### src/rtl/pwm_clock_divider.sv
// pwm_clock_divider
// Programmable clock-enable generator for the RGBW PWM channels.
// A counter runs 0..div_active and wraps, so one period is div_active+1
// enabled cycles. Each wrap produces a one-cycle tick and toggles clk_out.
// A new divisor is held in a shadow register and applied only at a period
// boundary (wrap) or on a synchronous restart, so the output never glitches.
//
// Ports:
//   clk         system clock, rising edge
//   reset       synchronous, active-high reset
//   en          count enable; counter and clk_out hold while low
//   restart     synchronous restart: phase cleared, pending divisor applied
//   div_in      new divisor value
//   div_load    one-cycle strobe capturing div_in into the shadow register
//   div_pending shadow holds a divisor that has not been applied yet
//   tick        one-cycle pulse per period
//   clk_out     divided clock, toggles once per period
//   cnt         live counter value, for phase alignment
module pwm_clock_divider #(
  parameter int WIDTH     = 8,
  parameter int DIV_RESET = 0
) (
  input  logic             clk,
  input  logic             reset,
  input  logic             en,
  input  logic             restart,
  input  logic [WIDTH-1:0] div_in,
  input  logic             div_load,
  output logic             div_pending,
  output logic             tick,
  output logic             clk_out,
  output logic [WIDTH-1:0] cnt
);

  localparam logic [WIDTH-1:0] DIV_INIT = WIDTH'(DIV_RESET);
  localparam logic [WIDTH-1:0] CNT_ONE  = WIDTH'(1);
  localparam logic [WIDTH-1:0] CNT_ZERO = '0;

  logic [WIDTH-1:0] cnt_r;
  logic [WIDTH-1:0] div_active_r;
  logic [WIDTH-1:0] div_shadow_r;
  logic             div_pending_r;
  logic             tick_r;
  logic             clk_out_r;
  logic             wrap_s;

  // A wrap only happens on an enabled cycle at the end of the period.
  always_comb begin
    wrap_s = 1'b0;
    if (en && (cnt_r == div_active_r)) begin
      wrap_s = 1'b1;
    end else begin
      wrap_s = 1'b0;
    end
  end

  // Counter, divisor reload and output state.
  always_ff @(posedge clk) begin
    if (reset) begin
      cnt_r         <= CNT_ZERO;
      div_active_r  <= DIV_INIT;
      div_shadow_r  <= DIV_INIT;
      div_pending_r <= 1'b0;
      tick_r        <= 1'b0;
      clk_out_r     <= 1'b0;
    end else if (restart) begin
      cnt_r         <= CNT_ZERO;
      clk_out_r     <= 1'b0;
      tick_r        <= 1'b0;
      div_pending_r <= 1'b0;
      // A coincident load wins over an older pending value.
      if (div_load) begin
        div_active_r <= div_in;
        div_shadow_r <= div_in;
      end else if (div_pending_r) begin
        div_active_r <= div_shadow_r;
      end else begin
        div_active_r <= div_active_r;
      end
    end else if (wrap_s) begin
      cnt_r     <= CNT_ZERO;
      tick_r    <= 1'b1;
      clk_out_r <= ~clk_out_r;
      // At a period boundary a coincident load is applied directly and
      // never shows up as pending.
      if (div_load) begin
        div_active_r  <= div_in;
        div_shadow_r  <= div_in;
        div_pending_r <= 1'b0;
      end else if (div_pending_r) begin
        div_active_r  <= div_shadow_r;
        div_pending_r <= 1'b0;
      end else begin
        div_pending_r <= 1'b0;
      end
    end else begin
      tick_r <= 1'b0;
      if (en) begin
        cnt_r <= cnt_r + CNT_ONE;
      end else begin
        cnt_r <= cnt_r;
      end
      // Mid-period loads are parked in the shadow; the last one wins.
      if (div_load) begin
        div_shadow_r  <= div_in;
        div_pending_r <= 1'b1;
      end else begin
        div_pending_r <= div_pending_r;
      end
    end
  end

  assign cnt         = cnt_r;
  assign tick        = tick_r;
  assign clk_out     = clk_out_r;
  assign div_pending = div_pending_r;

endmodule

### config.mk
export PLATFORM = ihp-sg13g2
export DESIGN_NAME = pwm_clock_divider
export DESIGN_NICKNAME = d
export VERILOG_FILES = /design/src/rtl/pwm_clock_divider.sv
export SDC_FILE = /design/constraint.sdc
export NUM_CORES = 1
export LEC_CHECK = 0
export BUFFER_PORTS_ARGS = -buffer_cell sg13g2_buf_2
export CAP_MARGIN = 20
export CORE_ASPECT_RATIO = 0.8
export CORE_MARGIN = 24
export CORE_UTILIZATION = 25
export DETAILED_ROUTE_END_ITERATION = 12
export PLACE_DENSITY = 0.4
export SKIP_CTS_REPAIR_TIMING = 1
export SLEW_MARGIN = 10
export SYNTH_ARGS = -nofsm -noshare
export SYNTH_HDL_FRONTEND = slang
export SYNTH_SLANG_ARGS = --single-unit
### constraint.sdc
create_clock -name clk -period 2.4 [get_ports clk]
set_input_delay 0.24 -clock clk [delete_from_list [all_inputs] [get_ports clk]]
set_output_delay 0.24 -clock clk [all_outputs]
set_load 0.005 [all_outputs]
==> flow_summary.toml, run 1 <==
[outcome]
outcome = "finished, final reports clean"

[finish]
fillers = 753
diodes = 0
synthToLayoutAreaGrowth_pct = 13.6
final_util_pct = 29.8
nNetsFinal = 239
fin_area_um2 = 3220
layout-drive-gt1-share_pct = 13.3

[logic_synthesis]
netlist_instances = 172
netlist_top_cells_count = "dfrbpq_1, nand2_1, nand4_1"
yosysTopAreaCell = "dfrbpq_1"
synth.distinct_cells = 24
synthFlopType = "dfrbpq_1"
synth_top_cell_area_share_pct = 46.7
ys_seq_area_share_pct = 46.7
ys_ff_latch = 27
synth_warnings = 1
synth.avg_cell_area_um2 = 16.5
synthTopCellsByArea = "dfrbpq_1, nand4_1, xnor2_1, nand2_1, and2_1"
yosysMostFrequentCell = "dfrbpq_1"
netlist_area_um2 = 2830

[sta]
slew_viol_final = 0
setup_viol_count_final = 0
tns_ns = 0
clock_skew_ns = 0.00681
rsz0062_at_grt = "false"
hold_slack_ns = 0.251
timing.fmax_ghz = 0.779
final.min_clock_period_ns = 1.28
drv_fanout = 0
min_period_over_period_pct = 53.5
relSlewSlack_pct = 81.4
finalHoldViolations = 0
tightest_slew_ns = 0.466

[detailed_routing]
drcViolationCount = 0
ant_nets = 0
dr.first_iter.drc_count = 45
first_pass_iters = 5
viasPerCell = 5.74
num_vias = 1292
post_drt_wl_per_cell_um = 25.2
totalWireLength_um = 5660

[clock_network]
root_buffer = "buf_4"
cts_buffer_depth = 2
clkLatencyLatePin_ns = 0.20
cts_tree = "done"
h-tree-depth = 2
cts_buffers = 5
cts_sinks = 27
clk_pin_slew_ns = 0.05

[job]
drv_cap = 0

[floorplanning]
row_count = 24
taps = 0
core_um2 = 10800
io_pins = 24
initial_core_util_pct = 26.2
die_area_um2 = 23900
die_h_um = 143
die_w_um = 167

[critical_path]
critPathLaunch = "cnt[1]"
crit_top_cell = "nand4_1"
crit_type = "reg2reg"
r2r_start = "cnt[1]"
r2r-end = "div_active_r[0]"
reg2regPathDepth = 4
worst-path-max-fanout = 8
path_buf_inv = 0
critPathMaxStageDelay_ns = 0.43
r2r_slack_ns = 1.12
endpoint_kind = "flip-flop"
crit_family = "simple AND/OR/NAND/NOR gates"
required_ns = 2.46
crit_arrival_ns = 1.35
cp_cell_sequence = "xnor2_1, nand4_1, o21ai_1, nand4_1"
endpoint = "div_active_r[0]"
slowest_stage = "nand4_1"
critPathLaunchType = "flip-flop"
worst-path-stages = 4

[grt]
antenna_found_initial = 0
grt_pass1_wl_um = 8910
grt_pass1_vias = 1395
grtUsageTotal_pct = 3.32
grt_max_degree = 9
grt.overflow.total = 0

[power]
power_density_nw_per_um2 = 297
total_leakage_power_nw = 478
vdd_drop_max_mv = 2.45

[placed_design]
hpwl_um = 4630
placed_area_um2 = 3140
gp_congestion = 0.462
port_buffers = 23

[worst_hold_path]
hold_path.class = "in2reg"
hold_path_depth = 2
worst min path at each step:
stage,start,endpoint
2_1_floorplan,div_shadow_r[6],div_shadow_r[6]
3_3_place_gp,div_shadow_r[0],div_shadow_r[0]
3_5_place_dp,div_shadow_r[0],div_shadow_r[0]
4_1_cts,reset,div_shadow_r[5]
5_1_grt,reset,div_shadow_r[3]
6_report,reset,div_shadow_r[5]
where the power goes:
part	internal [mW]	total [mW]	switching (mW)
clock	0.0784	0.175	0.0964
sequential	0.640	0.654	0.0135
combinational	0.0451	0.127	0.0817
flip-flops by register name (all words and copies together) (netlist names):
signal        cells
tick              1
div_shadow_r      8
div_pending       1
cnt               8
div_active_r      8
clk_out           1
final cells by class:
class | count | area [µm²] | share of cell area (%)
multi-input cells | 129 | 1330 | 41.2
clock buffers | 5 | 72.6 | 2.25
flip-flops and latches | 27 | 1320 | 41.1
repair buffers | 33 | 281 | 8.73
tie cells | 27 | 196 | 6.08
clock inverters | 1 | 5.44 | 0.169
inverters | 3 | 16.3 | 0.507
layer usage:
metal	part of all wire (%)	vias to the layer above	wire (µm)	GRT usage [%]
Metal1	-	718	-	-
Metal2	53	558	2990	8.05
Metal3	45	16	2580	5.57
Metal4	1.8	0	103	0
Metal5	0	-	0	0
cells by family (layout without fill, tap and decap cells):
group	after synthesis	count (layout)	synth area share [%]
and+or+nand+nor	87	87	28.4
DFF	27	27	46.7
AOI/OAI and AO/OA	25	25	9.54
other	1	27	0.256
muxes	1	1	0.704
xor gates and xnor gates	16	16	8.19
buffers and inverters	15	42	6.27
cells in the final DEF, fill, tap and decap left out:
cell and count:
a21oi_1 9, inv_1 4, xor2_1 6, buf_1 10
and2_1 13, mux2_2 1, nand4_1 19, a221oi_1 8
dfrbpq_1 27, nor3_1 9, and4_1 2, xnor2_1 10
and3_1 1, nand3_1 11, or2_1 2, nor2_1 2
and3_2 1, tiehi 27, buf_2 23, o21ai_1 8
buf_4 5, nand2b_1 8, nand2_1 19
metrics by stage:
step	power (mW)	worst slack [ns]	cells
floorplan	0.776	1.35	198
global placement	0.794	1.12	219
detailed placement	0.791	1.14	219
CTS	0.969	1.11	225
global route	1.00	0.999	225
finish	0.956	1.12	225
No activity file was read; power rests on OpenSTA's default activity.
==> inputs of run 2 (changes only) <==
- PLACE_DENSITY: 0.4 -> 0.42
- clock period: 2.4 -> 1.14 ns (I/O delays scaled with it)
==> run 2 against run 1 <==
- non-clock buffer count grew 10
- register-to-register slack worse by 1.0 ns
- die area stayed put
- wire length grew 4.3%
- fmax grew 21%
- first-iteration DRC count increased by 69%
- hold slack lost 0.16 ns
- via count rose by 4.4%
- critical path depth did not move
- largest cell class unchanged
==> flow_summary.toml, run 2 (synthesis results as in run 1) <==
[outcome]
outcome = "finished, final reports clean"

[clock_network]
h-tree-depth = 2
clkLatencyLatePin_ns = 0.20
cts_sinks = 27
root_buffer = "buf_4"
cts_buffers = 5
cts_buffer_depth = 2
clk_pin_slew_ns = 0.05
cts_tree = "done"

[sta]
finalHoldViolations = 0
timing.fmax_ghz = 0.943
min_period_over_period_pct = 93.1
setup_viol_count_final = 0
tightest_slew_ns = 0.197
rsz0062_at_grt = "false"
relSlewSlack_pct = 92.1
clock_skew_ns = 0.00330
tns_ns = 0
final.min_clock_period_ns = 1.06
slew_viol_final = 0
drv_fanout = 0

[floorplanning]
io_pins = 24
row_count = 24
die_h_um = 143
initial_core_util_pct = 26.2
core_um2 = 10800
die_w_um = 167
taps = 0
die_area_um2 = 23900

[critical_path]
r2r_start = "cnt[7]"
endpoint = "clk_out"
required_ns = 1.22
critPathLaunchType = "flip-flop"
r2r_slack_ns = 0.08
crit_type = "reg2reg"
reg2regPathDepth = 4
critPathLaunch = "cnt[7]"
r2r-end = "clk_out"
crit_arrival_ns = 1.14
endpoint_kind = "flip-flop"
worst-path-max-fanout = 6

[detailed_routing]
viasPerCell = 5.74
num_vias = 1349
totalWireLength_um = 5910
first_pass_iters = 4
ant_nets = 0
post_drt_wl_per_cell_um = 25.1
dr.first_iter.drc_count = 76
drcViolationCount = 0

[finish]
layout-drive-gt1-share_pct = 17.9
multi_input_comb_area_um2 = 1330
seqCellArea_um2 = 1320
diodes = 0
nNetsFinal = 249
fin_cells = 235
mostFrequentLayoutCell = "buf_2"
fin_area_um2 = 3330
final_util_pct = 30.9
synthToLayoutAreaGrowth_pct = 17.7
fillers = 745
final_cell_mix = "buf_2, dfrbpq_1, tiehi"

[placed_design]
placedCellCount = 229
hpwl_um = 4700
placed_area_um2 = 3250
gp_congestion = 0.477
port_buffers = 23

[grt]
grt_pass1_wl_um = 9550
grt.overflow.total = 0
grt_max_degree = 9
grt_pass1_vias = 1500
grtUsageTotal_pct = 3.55
antenna_found_initial = 0

[power]
total_leakage_power_nw = 472
power_density_nw_per_um2 = 617
vdd_drop_max_mv = 4.01

[worst_hold_path]
hp-start = "reset"
hold_path.class = "in2reg"

[job]
drv_cap = 0
## run 2: cell count changes in the layout (fill, tap and decap cells not counted), sizes merged
cell  change
buf      +10
## run 2: worst min path at each step
stage               cells past startpoint  slack (ns)              end
finish                                  2        0.09  div_shadow_r[1]
global route                            2        0.10  div_shadow_r[1]
CTS                                     2        0.09  div_shadow_r[1]
detailed placement                      2        0.31  div_shadow_r[1]
global placement                        2        0.31  div_shadow_r[1]
floorplan                               2        0.24           cnt[0]
## run 2: metrics by stage
step	total power, mW	hold slack [ns]	setup WS [ns]
after detailed placement	1.70	0.314	0.0794
after floorplan	1.63	0.238	0.0856
after CTS	2.08	0.0938	0.0559
final	2.06	0.0947	0.0790
after global routing	2.16	0.104	0.0168
after global placement	1.70	0.307	0.0682
## run 2: final cells by class
cell class / instances / area share, %
Sequential cell: 27 / 39.7
Clock inverter: 1 / 0.163
Tie cell: 27 / 5.88
Inverter: 3 / 0.490
Timing Repair Buffer: 43 / 11.8
Multi-Input combinational cell: 129 / 39.8
Clock buffer: 5 / 2.18
## run 2: worst max-delay path: stages, from the launching register on
cell and delay, ns:
dfrbpq_1 0.22, xnor2_1 0.12, and4_1 0.19, and3_2 0.21, mux2_2 0.20
## run 2: routing by layer
metal | vias to the layer above | GRT usage (%) | routed length, µm
Metal3 | 10 | 6.21 | 2880
Metal2 | 602 | 8.24 | 3000
Metal5 | - | 0 | 0
Metal1 | 737 | - | -
Metal4 | 0 | 0 | 25
## run 2: where the power goes
part           total [mW]  internal [mW]  switching, mW
Combinational       0.312          0.126          0.186
Sequential           1.37           1.35         0.0248
Clock               0.374          0.165          0.208
Total                2.06           1.64          0.420
